===== config.mk =====
export PLATFORM = asap7
export DESIGN_NAME = result_bram_wr_arbiter_flat
export DESIGN_NICKNAME = d
export VERILOG_FILES = /design/src/rtl/result_bram_wr_arbiter_if.sv /design/src/rtl/result_bram_wr_arbiter.sv /design/src/flat_wrapper.sv
export SDC_FILE = /design/constraint.sdc
export NUM_CORES = 1
export LEC_CHECK = 0
export ABC_AREA = 1
export BUFFER_PORTS_ARGS = -buffer_cell BUFx4_ASAP7_75t_R
export CAP_MARGIN = 0
export CORE_AREA = 1 1 27 27.2
export CORNER = TC
export CTS_CLUSTER_SIZE = 25
export DETAILED_ROUTE_END_ITERATION = 6
export DIE_AREA = 0 0 28 28.2
export PLACE_DENSITY = 0.77
export SYNTH_ARGS = -nofsm -noshare
export SYNTH_HDL_FRONTEND = slang
export SYNTH_SLANG_ARGS = --single-unit

===== constraint.sdc =====
# times in ps, capacitances in fF
create_clock -name i_clk -period 313 [get_ports i_clk]
set_input_delay 31.3 -clock i_clk [delete_from_list [all_inputs] [get_ports i_clk]]
set_output_delay 31.3 -clock i_clk [all_outputs]
set_load 5 [all_outputs]

===== src/rtl/result_bram_wr_arbiter_if.sv =====
// Result BRAM write-arbiter bus: two requester handshakes plus
// the BRAM write port that the arbiter drives.
interface result_bram_wr_arbiter_if #(
   parameter int DATA_W = 256,
   parameter int ADDR_W = 9
);
   logic              i_req0_valid;
   logic              o_req0_ready;
   logic [7:0]        i_req0_idx;
   logic [DATA_W-1:0] i_req0_data;
   logic              i_req1_valid;
   logic              o_req1_ready;
   logic [7:0]        i_req1_idx;
   logic [DATA_W-1:0] i_req1_data;
   logic              o_bram_wr_en;
   logic [ADDR_W-1:0] o_bram_wr_addr;
   logic [DATA_W-1:0] o_bram_wr_data;

   modport slave (
      input  i_req0_valid, i_req0_idx, i_req0_data,
      input  i_req1_valid, i_req1_idx, i_req1_data,
      output o_req0_ready, o_req1_ready,
      output o_bram_wr_en, o_bram_wr_addr, o_bram_wr_data
   );

   modport master (
      output i_req0_valid, i_req0_idx, i_req0_data,
      output i_req1_valid, i_req1_idx, i_req1_data,
      input  o_req0_ready, o_req1_ready,
      input  o_bram_wr_en, o_bram_wr_addr, o_bram_wr_data
   );
endinterface


===== src/rtl/result_bram_wr_arbiter.sv =====
// Round-robin write arbiter for the result BRAM with a
// full-memory zero-fill mode.
module result_bram_wr_arbiter #(
   parameter int DATA_W = 256,
   parameter int ADDR_W = 9
) (
   input  logic                     i_clk,
   input  logic                     i_reset,
   result_bram_wr_arbiter_if.slave  bus,
   input  logic                     i_clear_start,
   output logic                     o_clear_busy,
   output logic                     o_clear_done,
   output logic [8:0]               o_wr_count0,
   output logic [8:0]               o_wr_count1
);

   typedef enum logic {
      ARB   = 1'b0,
      CLEAR = 1'b1
   } state_e;

   localparam logic [ADDR_W-1:0] LAST_ADDR = '1;
   localparam logic [8:0]        CNT_MAX   = 9'h1FF;

   state_e            state_q, state_d;
   logic              ptr_q, ptr_d;
   logic              wr_en_q, wr_en_d;
   logic [ADDR_W-1:0] wr_addr_q, wr_addr_d;
   logic [DATA_W-1:0] wr_data_q, wr_data_d;
   logic              busy_q, busy_d;
   logic              done_q, done_d;
   logic [8:0]        cnt0_q, cnt0_d;
   logic [8:0]        cnt1_q, cnt1_d;

   logic arb_ok;
   logic grant0;
   logic grant1;
   logic acc0;
   logic acc1;

   // ptr_q == 0 favours requester 0 when both are valid
   assign grant0 = bus.i_req0_valid &
                   (~bus.i_req1_valid | ~ptr_q);
   assign grant1 = bus.i_req1_valid &
                   (~bus.i_req0_valid | ptr_q);

   assign arb_ok = (state_q == ARB) & ~i_clear_start &
                   ~i_reset;
   assign acc0   = arb_ok & grant0;
   assign acc1   = arb_ok & grant1;

   assign bus.o_req0_ready   = acc0;
   assign bus.o_req1_ready   = acc1;
   assign bus.o_bram_wr_en   = wr_en_q;
   assign bus.o_bram_wr_addr = wr_addr_q;
   assign bus.o_bram_wr_data = wr_data_q;
   assign o_clear_busy       = busy_q;
   assign o_clear_done       = done_q;
   assign o_wr_count0        = cnt0_q;
   assign o_wr_count1        = cnt1_q;

   always_comb begin
      state_d   = state_q;
      ptr_d     = ptr_q;
      wr_en_d   = 1'b0;
      wr_addr_d = wr_addr_q;
      wr_data_d = wr_data_q;
      busy_d    = busy_q;
      done_d    = 1'b0;
      cnt0_d    = cnt0_q;
      cnt1_d    = cnt1_q;
      unique case (state_q)
         ARB: begin
            if (i_clear_start) begin
               state_d   = CLEAR;
               busy_d    = 1'b1;
               cnt0_d    = '0;
               cnt1_d    = '0;
               wr_en_d   = 1'b1;
               wr_addr_d = '0;
               wr_data_d = '0;
            end else if (acc0) begin
               ptr_d     = 1'b1;
               wr_en_d   = 1'b1;
               wr_addr_d = ADDR_W'({1'b0, bus.i_req0_idx});
               wr_data_d = bus.i_req0_data;
               if (cnt0_q != CNT_MAX)
                  cnt0_d = cnt0_q + 9'd1;
            end else if (acc1) begin
               ptr_d     = 1'b0;
               wr_en_d   = 1'b1;
               wr_addr_d = ADDR_W'({1'b1, bus.i_req1_idx});
               wr_data_d = bus.i_req1_data;
               if (cnt1_q != CNT_MAX)
                  cnt1_d = cnt1_q + 9'd1;
            end
         end
         CLEAR: begin
            // wr_addr_q always holds the line just zeroed
            if (wr_addr_q == LAST_ADDR) begin
               state_d = ARB;
               busy_d  = 1'b0;
               done_d  = 1'b1;
            end else begin
               wr_en_d   = 1'b1;
               wr_addr_d = wr_addr_q + 1'b1;
               wr_data_d = '0;
            end
         end
         default: state_d = ARB;
      endcase
   end

   always_ff @(posedge i_clk) begin
      if (i_reset) begin
         state_q   <= ARB;
         ptr_q     <= 1'b0;
         wr_en_q   <= 1'b0;
         wr_addr_q <= '0;
         wr_data_q <= '0;
         busy_q    <= 1'b0;
         done_q    <= 1'b0;
         cnt0_q    <= '0;
         cnt1_q    <= '0;
      end else begin
         state_q   <= state_d;
         ptr_q     <= ptr_d;
         wr_en_q   <= wr_en_d;
         wr_addr_q <= wr_addr_d;
         wr_data_q <= wr_data_d;
         busy_q    <= busy_d;
         done_q    <= done_d;
         cnt0_q    <= cnt0_d;
         cnt1_q    <= cnt1_d;
      end
   end

endmodule


===== src/flat_wrapper.sv =====
// flat-port wrapper written by rule: the top's interface ports become plain ports
module result_bram_wr_arbiter_flat 
#(
   parameter int DATA_W = 256,
   parameter int ADDR_W = 9
)
  (i_clk, i_reset, i_clear_start, o_clear_busy, o_clear_done, o_wr_count0, o_wr_count1, bus_i_req0_valid, bus_i_req0_idx, bus_i_req0_data, bus_i_req1_valid, bus_i_req1_idx, bus_i_req1_data, bus_o_req0_ready, bus_o_req1_ready, bus_o_bram_wr_en, bus_o_bram_wr_addr, bus_o_bram_wr_data);
  result_bram_wr_arbiter_if #(.DATA_W(DATA_W), .ADDR_W(ADDR_W)) bus_i ();
  input  logic i_clk;
  input  logic i_reset;
  input  logic i_clear_start;
  output logic o_clear_busy;
  output logic o_clear_done;
  output logic [8:0] o_wr_count0;
  output logic [8:0] o_wr_count1;
  input wire logic [$bits(bus_i.i_req0_valid)-1:0] bus_i_req0_valid;
  input wire logic [$bits(bus_i.i_req0_idx)-1:0] bus_i_req0_idx;
  input wire logic [$bits(bus_i.i_req0_data)-1:0] bus_i_req0_data;
  input wire logic [$bits(bus_i.i_req1_valid)-1:0] bus_i_req1_valid;
  input wire logic [$bits(bus_i.i_req1_idx)-1:0] bus_i_req1_idx;
  input wire logic [$bits(bus_i.i_req1_data)-1:0] bus_i_req1_data;
  output wire logic [$bits(bus_i.o_req0_ready)-1:0] bus_o_req0_ready;
  output wire logic [$bits(bus_i.o_req1_ready)-1:0] bus_o_req1_ready;
  output wire logic [$bits(bus_i.o_bram_wr_en)-1:0] bus_o_bram_wr_en;
  output wire logic [$bits(bus_i.o_bram_wr_addr)-1:0] bus_o_bram_wr_addr;
  output wire logic [$bits(bus_i.o_bram_wr_data)-1:0] bus_o_bram_wr_data;
  assign bus_i.i_req0_valid = bus_i_req0_valid;
  assign bus_i.i_req0_idx = bus_i_req0_idx;
  assign bus_i.i_req0_data = bus_i_req0_data;
  assign bus_i.i_req1_valid = bus_i_req1_valid;
  assign bus_i.i_req1_idx = bus_i_req1_idx;
  assign bus_i.i_req1_data = bus_i_req1_data;
  assign bus_o_req0_ready = bus_i.o_req0_ready;
  assign bus_o_req1_ready = bus_i.o_req1_ready;
  assign bus_o_bram_wr_en = bus_i.o_bram_wr_en;
  assign bus_o_bram_wr_addr = bus_i.o_bram_wr_addr;
  assign bus_o_bram_wr_data = bus_i.o_bram_wr_data;
  result_bram_wr_arbiter #(.DATA_W(DATA_W), .ADDR_W(ADDR_W)) u_core (.i_clk(i_clk), .i_reset(i_reset), .bus(bus_i), .i_clear_start(i_clear_start), .o_clear_busy(o_clear_busy), .o_clear_done(o_clear_done), .o_wr_count0(o_wr_count0), .o_wr_count1(o_wr_count1));
endmodule

# After elaboration in Yosys (flattened, before gate mapping)
# Cells that the tools add are included.
[word_totals]
input_bits = 533
wordCells = 75
ff_bits = 288
[op_classes]
n_eq_ne = 8
n_addsub = 3
reduce_logical = 11
n_mux = 30
bitwise = 14
[op_table]
columns = ["op", "n"]
rows = [
  ["$mux W256", 4],
  ["$pmux W256 S2", 1],
  ["$mux W9", 11],
  ["$add A9 B1 Y9 const B", 3],
  ["$ne A9 B9 Y1 const B", 2],
  ["$pmux W9 S2", 1],
  ["$mux W1", 10],
  ["$reduce_bool A2 Y1", 5],
  ["$eq A9 B9 Y1 const B", 1],
  ["$ne A2 B2 Y1 const B", 4],
  ["$and A1 B1 Y1", 6],
  ["$not A1 Y1", 6],
  ["$pmux W1 S2", 3],
  ["$reduce_and A3 Y1", 2],
  ["$ne A4 B4 Y1 const B", 1],
  ["$reduce_and A2 Y1", 2],
  ["$reduce_and A4 Y1", 1],
  ["$or A1 B1 Y1", 2],
  ["$reduce_or A2 Y1", 1],
]

# Depth between registers and ports, before layout
# Gate-level depths: netlist of run 1.
[depth]
ltp_word = 8
mapped_depth = 12

# Least setup slack after synthesis of run 1
# No wires, ideal clock.
[synth_path]
path_kind = "register to register"
start = "register u_core.state_q"
end = "register u_core.wr_data_q[177], in the netlist u_core.bus.o_bram_wr_data[177]"
stages_incl_launch_ff = 10
path_slack_ps = 8.2
arrival_time_ps = 284.4
required_time_ps = 292.6
setup_time_ps = 20.4
path_cell_list = "DFFHQNx1 > INVx4 > NOR2x2 > OAI21x1 > INVx3 > BUFx2 > BUFx3 > AO22x1 > OAI21x1 > NOR2x2"
[synth_via]
elab_chain_cells = 7
[synth_lines]
columns = ["item", "line", "source"]
rows = [
  ["start, declared", "result_bram_wr_arbiter.sv:25", "state_e state_q, state_d;"],
  ["start signal, assigned", "result_bram_wr_arbiter.sv:126", "state_q <= state_d;"],
  ["$not A1 Y1 (no source line)", "n/a", ""],
  ["$and A1 B1 Y1 (2 in a row)", "result_bram_wr_arbiter.sv:47", "assign arb_ok = (state_q == ARB) & ~i_clear_start &"],
  ["$and A1 B1 Y1", "result_bram_wr_arbiter.sv:49", "assign acc0 = arb_ok & grant0;"],
  ["$mux W256", "result_bram_wr_arbiter.sv:82", "end else if (acc0) begin"],
  ["$mux W256", "result_bram_wr_arbiter.sv:74", "if (i_clear_start) begin"],
  ["$pmux W256 S2", "result_bram_wr_arbiter.sv:72", "unique case (state_q)"],
  ["end signal, assigned", "result_bram_wr_arbiter.sv:130", "wr_data_q <= wr_data_d;"],
  ["end, declared", "result_bram_wr_arbiter.sv:29", "logic [DATA_W-1:0] wr_data_q, wr_data_d;"],
]
# Parallel ways exist; a longest one is shown, timed or not.
# A chain may end at the register's enable or synchronous reset.

# Worst setup path in the final report of run 1
[layout_path]
start = "register u_core.state_q"
end = "register u_core.wr_data_q[98], in the netlist u_core.bus.o_bram_wr_data[98]"
# The elaborated chain is that of the path after synthesis.

==> results of run 1 <==
[placed cells by master (no fill, tap or decap)]
| cell type | Yosys | routed |
|---|---|---|
| BUFx4 | 0 | 820 |
| BUFx2 | 83 | 517 |
| INVx1 | 303 | 299 |
| DFFHQNx1 | 288 | 288 |
| OAI21x1 | 287 | 287 |
| AND2x2 | 273 | 254 |
| NOR2x2 | 233 | 233 |
| AO22x1 | 248 | 202 |
| NOR2x1 | 81 | 81 |
| AO22x2 | 8 | 54 |
| BUFx3 | 6 | 54 |
| NAND2x1 | 39 | 38 |
| BUFx16f | 0 | 24 |
| AOI21x1 | 21 | 21 |
| BUFx6f | 10 | 21 |
| AND2x4 | 0 | 19 |
| BUFx12f | 25 | 18 |
| OA21x2 | 9 | 9 |
| INVx2 | 4 | 8 |
| BUFx10 | 0 | 8 |
| XOR2x2 | 7 | 7 |
| INVx3 | 2 | 6 |
| BUFx24 | 0 | 5 |
| AND3x1 | 4 | 4 |
| BUFx4f | 27 | 4 |
| NAND3x1 | 3 | 3 |
| AO21x1 | 3 | 3 |
| NAND2x2 | 2 | 3 |
| INVx4 | 2 | 3 |
| BUFx8 | 0 | 3 |
| OR3x1 | 2 | 2 |
| NAND3x2 | 2 | 2 |
| AND4x1 | 1 | 1 |
| OA211x2 | 1 | 1 |
| AO32x1 | 1 | 1 |
| INVx13 | 0 | 1 |
| AND3x4 | 1 | 1 |
| INVx6 | 1 | 1 |
| INVx8 | 0 | 1 |
[worst reg2reg max path, stage delays in order (launching register included)]
cell and delay, ps:
DFFHQNx1 63, BUFx3 27, INVx4 9, BUFx6f 23, NAND3x2 22, AOI21x1 14
BUFx6f 22, BUFx6f 26, BUFx10 49, AND2x2 37, NOR2x2 10
[through the flow]
stage,TNS (ps),worst slack [ps]
2_1_floorplan,0,8.220
3_3_place_gp,-125.4,-8.375
3_5_place_dp,-965.2,-18.87
4_1_cts,-2.181,-1.429
5_1_grt,-2156,-19.27
6_report,-162.5,-5.655
[registers in the layout, summed over array words and instances, names as in the netlist]
register / count
u_core.bus.o_bram_wr_en: 1
u_core.bus.o_bram_wr_addr: 9
u_core.state_q: 1
u_core.o_wr_count0: 9
u_core.ptr_q: 1
u_core.bus.o_bram_wr_data: 256
u_core.o_wr_count1: 9
u_core.o_clear_done: 1
u_core.o_clear_busy: 1
[kinds of logic after synthesis]
logic type / share of synthesized area [%]
compound gates: 27.50
buf+inv: 12.26
xor+xnor: 0.4345
simple gates: 27.30
flops: 32.51
[area by class of cell]
| class | count | area (µm²) | area share (%) |
|---|---|---|---|
| multi-input cells | 1226 | 144.5 | 36.44 |
| clock inverters | 6 | 0.5103 | 0.1286 |
| flip-flops and latches | 288 | 83.98 | 21.17 |
| repair inverters | 1 | 0.08748 | 0.02205 |
| inverters | 312 | 14.13 | 3.562 |
| repair buffers | 1450 | 139.9 | 35.26 |
| well taps | 241 | 7.028 | 1.772 |
| clock buffers | 24 | 6.517 | 1.643 |
[per-layer routing]
layer  global-route usage [%]  wire, µm
M3                      23.76      3883
M2                      25.69      2801
M7                          0         0
M5                      4.643       566
M4                      4.955      1047
M6                          0         0
[final timing paths]
kind	start	end	slack, ps	cells after the start
min reg2reg	u_core.o_wr_count1[8]$_SDFFE_PP0P_	u_core.o_wr_count1[8]$_SDFFE_PP0P_	55	1
max	u_core.state_q$_SDFF_PP0_	u_core.bus.o_bram_wr_data[98]$_SDFFE_PP0P_	-6	10
max reg2reg	u_core.state_q$_SDFF_PP0_	u_core.bus.o_bram_wr_data[98]$_SDFFE_PP0P_	-6	10
min	bus_i_req1_data[33]	u_core.bus.o_bram_wr_data[33]$_SDFFE_PP0P_	2	4
[power by group through the flow]
stage | combinational [W] | sequential (W) | clock, W
global placement | 0.00109 | 0.00128 | 0
CTS | 0.00124 | 0.00125 | 0.000854
global route | 0.00133 | 0.00125 | 0.000882
floorplan | 0.000744 | 0.00128 | 0
finish | 0.00128 | 0.00125 | 0.000846
detailed placement | 0.00110 | 0.00128 | 0
[timing repair]
item,CTS,global route
setup endpoints to repair,147,266
resized for setup,64,101
cloned,5,19
pin swaps,9,40
hold buffers,514,2
endpoints found under the hold margin,262,2
setup buffers,8,9
==> metrics.cfg, run 1 <==
[layout]
fin_util_pct = 58.92
layout-area-overhead-vs-synth_pct = 53.54
nNetsFinal = 3829
layout-drive-gt1-share_pct = 62.81
fill_cells = 2785
antenna_cells = 0
fin_cells = 3548
postLayoutCellArea_um2 = 396.7

[global_route]
grt_start_max_net_pins = 103
grt_pass1_wl_um = 12300
grt_pass1_vias = 22550
track_usage_pct = 12.04
overflow = 0

[timing]
tightest_slew_ps = 255.5
hold_viol = 0
fin_skew_ps = 10.00
whs_ps = 1.758
final.min_clock_period_ps = 318.7
fin_crit_sh_pct = 101.8
max_freq_mhz = 3138
final-setup-viol-count = 76
grt_setup_unrepaired = true
slew_headroom_pct = 20.17
slew_viol_final = 0
setup_ws_ps = -5.655

[power_and_ir_drop]
p_comb_share_pct = 38.0
pwr-share-seq_pct = 36.9
clockPowerShare_pct = 25.0
p_int_w = 0.002306
finalPower_w = 0.003379
switching_share_pct = 31.73
power.switching_w = 0.001072
leakage_nw = 390.5
ir_worst_vdd_mv = 4.597
power.density_nw_per_um2 = 8517

[drt]
first_pass_iters = 4
drc = 0
wirelength_um = 8298
drtIter0Drc = 288
via_count = 23040
post_drt_via_cell_ratio = 6.495
drt-wirelength-per-cell_um = 2.339
ant_nets = 0

[cts]
clock_sinks = 288
ctsHtreeMaxLevel = 1
clockBufferDepth = 3
cts.clk_slew.worst_paths_ps = 21
root_buffer = BUFx8
clkLatencyLatePin_ps = 91
cts-buffers-inserted = 17
cts_tree = done

[synthesis]
yosysWarnings = 1
synth_cell_types = 31
synth_ff_type = DFFHQNx1
synth_area_leader_cell = DFFHQNx1
syn_inst = 1977
yosys-top-cells-count = INVx1, DFFHQNx1, OAI21x1
ys_ff_latch = 288
synth.most_common_cell = INVx1
syn_area_per_cell_um2 = 0.1307
syn-cell-area_um2 = 258.4
synthTopCellsByArea = DFFHQNx1, NOR2x2, OAI21x1
synth_top_area_share_pct = 32.51
synth-async-reset-ratio_pct = 0
synthesis.nets = 2510
synth-seq-area-share_pct = 32.51

[critical_path]
slowest_stage = DFFHQNx1
cp_data_arrival_time_ps = 394
max_stage_delay_ps = 63
critPathKind = flip-flop to flip-flop
critical_path.endpoint_type = flip-flop
critical_path_buf_inv_count = 6
required_ps = 388
cp_cell_sequence = BUFx3, INVx4, BUFx6f, NAND3x2, AOI21x1, BUFx6f, BUFx6f, BUFx10, AND2x2, NOR2x2
cpMostUsedCell = BUFx6f
crit_path_max_fanout = 26
critPathTopFamily = buffers and inverters
critPathLaunchType = flip-flop

[floorplanning]
start_util_pct = 38.37
fp.dieH_um = 28.20
die_width_um = 28
dieArea_um2 = 789.6
fp-row-count = 96
core_um2 = 673.2
io_pins = 821

[outcome]
violations = negative setup slack
status = finished, violations left

[placement]
io_buffers = 820
place_inst = 2962
placed_area_um2 = 340.4
place_hpwl_um = 5981
place_congestion = 0.6035

[min_path]
hp-class = input port to flip-flop

[run]
cap_violations = 0

(Power assumes the default switching activity.)
==> inputs of run 2 (changes only) <==
- GPL_TIMING_DRIVEN: default -> 0
- SETUP_SLACK_MARGIN: default -> 2.0
==> run 2 against run 1 <==
  * The flow still finishes with violations (negative setup slack)
  * Worst setup slack got worse by 3.0 ps
  * Fmax is 0.93% lower
  * Critical path depth is 1 higher
  * Worst hold slack worse by 1.2 ps
  * Sequential share of layout area down 0.21 points
  * Largest power group unchanged
  * First-iteration DRC count rose by 14%
  * Wire length rose by 6.6%
  * Total power increased by 1.9%
  * Sequential cell count unchanged
  * Cell count increased by 1.6%
  * Combinational power about the same
  * Via count is 1.8% higher
==> metrics.cfg, run 2 (synthesis gave the netlist of run 1 again) <==
[outcome]
status = finished, violations left
violations = negative setup slack

[critical_path]
critPathLaunchType = flip-flop
cp_cell_sequence = OAI21x1, INVx2, NAND2x2, BUFx3, NAND2x1, AOI21x1, BUFx6f, BUFx12f, BUFx12f, OAI21x1, NOR2x2
critPathKind = flip-flop to flip-flop
critPathTopFamily = buffers and inverters
max_stage_delay_ps = 58  ; -5 ps
cp_data_arrival_time_ps = 392  ; about the same
critical_path.endpoint_type = flip-flop
required_ps = 384  ; -4 ps
critical_path_buf_inv_count = 5  ; -1
crit_path_max_fanout = 10  ; -62%
cp.depth = 11  ; +1
r2r_cells = 11  ; +1
slowest_stage = DFFHQNx1

[cts]
cts.clk_slew.worst_paths_ps = 21  ; about the same
root_buffer = BUFx8
cts-buffers-inserted = 18  ; +1
cts_tree = done
ctsHtreeMaxLevel = 1  ; unchanged
clockBufferDepth = 3  ; unchanged
clkLatencyLatePin_ps = 89  ; -2 ps
clock_sinks = 288  ; unchanged

[floorplanning]
fp.dieH_um = 28.20  ; unchanged
io_pins = 821  ; unchanged
fp-row-count = 96  ; unchanged
core_um2 = 673.2  ; unchanged
die_width_um = 28  ; unchanged
start_util_pct = 38.37  ; unchanged
dieArea_um2 = 789.6  ; unchanged

[layout]
fin_util_pct = 59.52  ; +0.60 points
fill_cells = 2843  ; +2.1%
layout-area-overhead-vs-synth_pct = 55.10
final_cell_mix = BUFx4, BUFx2, INVx1
mostFrequentLayoutCell = BUFx4
nNetsFinal = 3887  ; +1.5%
antenna_cells = 0  ; unchanged
layout-drive-gt1-share_pct = 61.99  ; -0.82 points
largest_reg_flops = 256  ; unchanged

[drt]
drtIter0Drc = 328  ; +14%
drc = 0  ; unchanged
wirelength_um = 8845  ; +6.6%
post_drt_via_cell_ratio = 6.504  ; +0.14%
ant_nets = 0  ; unchanged
drt-wirelength-per-cell_um = 2.453  ; +4.9%
first_pass_iters = 4  ; unchanged
via_count = 23450  ; +1.8%

[timing]
final.min_clock_period_ps = 321.7  ; +2.998 ps
whs_ps = 0.5420  ; -1.216 ps
slew_headroom_pct = 75.52  ; +55 points
slew_viol_final = 0  ; unchanged
max_freq_mhz = 3109  ; -0.93%
final-setup-viol-count = 100  ; +32%
fin_crit_sh_pct = 102.8  ; +0.96 points
hold_viol = 0  ; unchanged
tightest_slew_ps = 78.33  ; -177.1 ps
grt_setup_unrepaired = true
setup_ws_ps = -8.653  ; -2.998 ps
fin_skew_ps = 11.12  ; +1.112 ps

[global_route]
grt_pass1_wl_um = 13150  ; +6.9%
track_usage_pct = 13.16  ; +1.1 points
overflow = 0  ; unchanged
grt_pass1_vias = 23310  ; +3.4%
grt_start_max_net_pins = 24  ; -77%

[run]
cap_violations = 0  ; unchanged

[placement]
place_congestion = 0.6631  ; +9.9%
place_hpwl_um = 6829  ; +14%
io_buffers = 819  ; -0.12%

[power_and_ir_drop]
power.density_nw_per_um2 = 8592  ; +0.88%
finalPower_w = 0.003443  ; +1.9%
leakage_nw = 391.9  ; +0.36%
ir_worst_vdd_mv = 4.158  ; -9.5%

[min_path]
hp-class = input port to flip-flop
hold_depth = 4  ; unchanged

-- run 2: final timing paths --
check                                startpoint                                    endpoint  slack, ps
max                   u_core.ptr_q$_SDFFE_PP0P_  u_core.bus.o_bram_wr_data[21]$_SDFFE_PP0P_         -9
min                          bus_i_req1_data[0]   u_core.bus.o_bram_wr_data[0]$_SDFFE_PP0P_        0.5
max reg2reg           u_core.ptr_q$_SDFFE_PP0P_  u_core.bus.o_bram_wr_data[21]$_SDFFE_PP0P_         -9
min reg2reg  u_core.o_wr_count1[8]$_SDFFE_PP0P_          u_core.o_wr_count1[8]$_SDFFE_PP0P_         54
-- run 2: worst min-delay path: stages --
cell and delay, ps:
BUFx4 22, AO22x1 25, OAI21x1 16, NOR2x2 9
-- run 2: final cells by class --
cell class	instances	area (µm²)	share of cell area, %
multi-input combinational	1226	143.8	35.89
timing repair buffer	1357	124.3	31.03
sequential	288	84.00	20.96
buffer	151	19.76	4.930
inverter	312	14.03	3.500
tap	241	7.028	1.754
clock buffer	26	7.013	1.750
clock inverter	5	0.7582	0.1892
-- run 2: report_power, final --
| part | total (W) | switching (W) | leakage (nW) | internal (W) |
|---|---|---|---|---|
| clock | 0.000892 | 0.000411 | 11.7 | 0.000481 |
| combinational | 0.00130 | 0.000639 | 315 | 0.000664 |
| sequential | 0.00125 | 0.0000462 | 64.8 | 0.00120 |
| total | 0.00344 | 0.00110 | 392 | 0.00235 |
-- run 2: timing repair --
item	4_1_cts	5_1_grt
pin swaps	6	4
resized for setup	50	52
hold endpoints to repair	268	5
endpoints found under the setup margin	266	273
hold buffers	497	5
gates cloned	0	7
setup buffers	22	7
-- run 2: metal layers --
layer | vias to the layer above | global-route usage [%] | routed length, µm
M1 | 9080 | - | -
M2 | 12060 | 27.40 | 2944
M3 | 1809 | 26.73 | 4169
M4 | 502 | 6.085 | 1196
M5 | 2 | 4.097 | 535
M6 | 0 | 0 | 0
M7 | - | 0 | 0
-- run 2: metrics by stage --
step / setup TNS (ps) / instances / worst slack, ps / area [µm²]
global route: -3461 / 3606 / -20.71 / 400.7
finish: -206.0 / 3606 / -8.653 / 400.7
CTS: -702.8 / 3587 / -10.33 / 396.4
floorplan: 0 / 1977 / 8.220 / 258.4
global placement: -9810 / 3037 / -66.13 / 349.0
detailed placement: -10773 / 3037 / -70.67 / 349.0
==> inputs of run 3 (changes only) <==
- PLACE_DENSITY: 0.77 -> 0.74
- clock period: 313 -> 370 ps (I/O delays scaled with it)
==> run 3 against run 2 <==
  * Via count shrank 6.6%
  * Global-route usage shrank 0.72 points
  * Sequential share of layout area grew 1.4 points
  * Register-to-register slack gained 26 ps
  * The run now ends clean
  * Count of clock-buffer cells in the layout shrank 2
  * First-iteration DRC count shrank 22%
  * Combinational power shrank 21%
  * Core utilization shrank 3.7 points
==> metrics.cfg, run 3 (synthesis gave the netlist of run 1 again) <==
[outcome]
status = complete, no violations

[critical_path]
cp_cell_sequence = NOR2x1, NAND3x1, NOR2x2, NAND3x2, AOI21x1, BUFx6f, BUFx12f, BUFx4f, AND2x2, NOR2x2, BUFx2
critPathTopFamily = simple AND/OR/NAND/NOR gates
critPathKind = flip-flop to flip-flop
crit_path_max_fanout = 10  ; unchanged
cp_data_arrival_time_ps = 424  ; +32 ps
cp.depth = 11  ; unchanged
r2r_cells = 11  ; unchanged
critical_path.endpoint_type = flip-flop
critical_path_buf_inv_count = 4  ; -1
slowest_stage = DFFHQNx1
max_stage_delay_ps = 67  ; +8 ps
critPathLaunchType = flip-flop
cpMostUsedCell = NOR2x2
required_ps = 441  ; +57 ps

[power_and_ir_drop]
power.switching_w = 0.0008775  ; -20%
switching_share_pct = 31.93  ; +0.079 points
power.density_nw_per_um2 = 7317  ; -15%
clockPowerShare_pct = 24.3  ; -1.6 points
pwr-share-seq_pct = 38.4  ; +2.2 points
ir_worst_vdd_mv = 3.646  ; -12%
p_int_w = 0.001871  ; -20%
leakage_nw = 361.7  ; -7.7%
p_comb_share_pct = 37.3  ; -0.6 points

[run]
cap_violations = 0  ; unchanged

[min_path]
hold_depth = 4  ; unchanged
hp-class = input port to flip-flop

[timing]
max_freq_mhz = 2832  ; -8.9%
fin_skew_ps = 8.356  ; -2.760 ps
fin_crit_sh_pct = 95.44  ; -7.3 points
final-setup-viol-count = 0  ; -100%
slew_viol_final = 0  ; unchanged
slew_headroom_pct = 75.10  ; -0.42 points
hold_viol = 0  ; unchanged
final.min_clock_period_ps = 353.1  ; +31.47 ps
grt_setup_unrepaired = false
tightest_slew_ps = 79.68  ; +1.354 ps

[layout]
largest_reg_flops = 256  ; unchanged
regArea_um2 = 84.01  ; about the same
multi_input_area_um2 = 142.7  ; -0.77%
final_cell_mix = BUFx4, BUFx2, INVx1
fill_cells = 3190  ; +12%
antenna_cells = 0  ; unchanged
fin_util_pct = 55.80  ; -3.7 points
layout-drive-gt1-share_pct = 58.77  ; -3.2 points
nNetsFinal = 3627  ; -6.7%
layout-area-overhead-vs-synth_pct = 45.41
postLayoutCellArea_um2 = 375.7  ; -6.3%
mostFrequentLayoutCell = BUFx4

[placement]
placed_area_um2 = 349.0  ; unchanged
place_hpwl_um = 6928  ; +1.5%
io_buffers = 819  ; unchanged
place_congestion = 0.6504  ; -1.9%

[floorplanning]
io_pins = 821  ; unchanged
fp-row-count = 96  ; unchanged
start_util_pct = 38.37  ; unchanged
fp.dieH_um = 28.20  ; unchanged
dieArea_um2 = 789.6  ; unchanged
die_width_um = 28  ; unchanged
core_um2 = 673.2  ; unchanged

[drt]
wl_m2_um = 2883  ; -2.1%
wl_m4_um = 1119  ; -6.4%
ant_nets = 0  ; unchanged
drtIter0Drc = 256  ; -22%
first_pass_iters = 4  ; unchanged
drt-wirelength-per-cell_um = 2.508  ; +2.2%
post_drt_via_cell_ratio = 6.559  ; +0.85%
wirelength_um = 8379  ; -5.3%
via_count = 21910  ; -6.6%
wl_m3_um = 3837  ; -8.0%
drc = 0  ; unchanged

[global_route]
grt_pass1_wl_um = 12380  ; -5.9%
track_usage_pct = 12.44  ; -0.72 points
grt_start_max_net_pins = 24  ; unchanged
grt_pass1_vias = 21850  ; -6.3%
overflow = 0  ; unchanged

[cts]
cts_tree = done
root_buffer = BUFx8
cts-buffers-inserted = 17  ; -1
ctsHtreeMaxLevel = 1  ; unchanged
cts.clk_slew.worst_paths_ps = 16  ; -5 ps
clock_sinks = 288  ; unchanged
clkLatencyLatePin_ps = 87  ; -2 ps
clockBufferDepth = 3  ; unchanged

[run 3: worst register-to-register path, delay by kind of cell, from the launching register on]
kind,cells,stage delay [ps]
and+or+nand+nor,6,144
AOI/OAI and AO/OA,1,15
buffers and inverters,4,114
DFF,1,67
[run 3: worst paths after layout]
check / from / end / slack, ps
setup / recovery: u_core.bus.o_bram_wr_addr[5]$_SDFFE_PP0P_ / u_core.bus.o_bram_wr_data[147]$_SDFFE_PP0P_ / 17
hold / removal: bus_i_req1_data[182] / u_core.bus.o_bram_wr_data[182]$_SDFFE_PP0P_ / 2
setup reg to reg: u_core.bus.o_bram_wr_addr[5]$_SDFFE_PP0P_ / u_core.bus.o_bram_wr_data[147]$_SDFFE_PP0P_ / 17
hold reg to reg: u_core.o_wr_count1[8]$_SDFFE_PP0P_ / u_core.o_wr_count1[8]$_SDFFE_PP0P_ / 55
[run 3: repair_timing]
action / 4_1_cts / 5_1_grt
hold buffers: 268 / 7
setup endpoints to repair: 23 / 119
endpoints found under the hold margin: 171 / 7
gates cloned: 0 / 0
gates resized for setup: 3 / 3
setup buffers: 3 / 2
pin swaps: 1 / 0
[run 3: per-layer routing]
layer  track usage (%)  up-vias  share of wire [%]
M1                   -     8555                  -
M4               6.254      479                 13
M2               26.01    11370                 34
M3               24.76     1505                 46
M7                   0        -                  0
M5               3.894        2                6.4
M6                   0        0                  0
[run 3: area by class of cell]
class	count	area share, %
Sequential cell	288	22.36
Clock inverter	1	0.01941
Timing Repair Buffer	1099	27.71
Clock buffer	24	1.638
Multi-Input combinational cell	1226	37.99
Tap cell	241	1.871
Inverter	312	3.710
Buffer	150	4.696
[run 3: power groups by stage]
stage | Combinational (W) | Clock (W) | Sequential, W
finish | 0.00103 | 0.000667 | 0.00106
global route | 0.00106 | 0.000699 | 0.00106
CTS | 0.00103 | 0.000673 | 0.00106
detailed placement | 0.000973 | 0 | 0.00109
global placement | 0.000967 | 0 | 0.00109
floorplan | 0.000629 | 0 | 0.00108
[run 3: through the flow]
stage	setup WS [ps]	hold WS [ps]	total power [W]	instances	setup TNS [ps]
floorplan	65.22	51.63	0.001710	1977	0
global placement	-11.54	53.46	0.002052	3037	-61.43
detailed placement	-12.94	53.91	0.002060	3037	-78.48
CTS	5.602	0.005745	0.002759	3332	0
global route	3.741	0.07489	0.002820	3341	0
finish	16.88	1.978	0.002749	3341	0
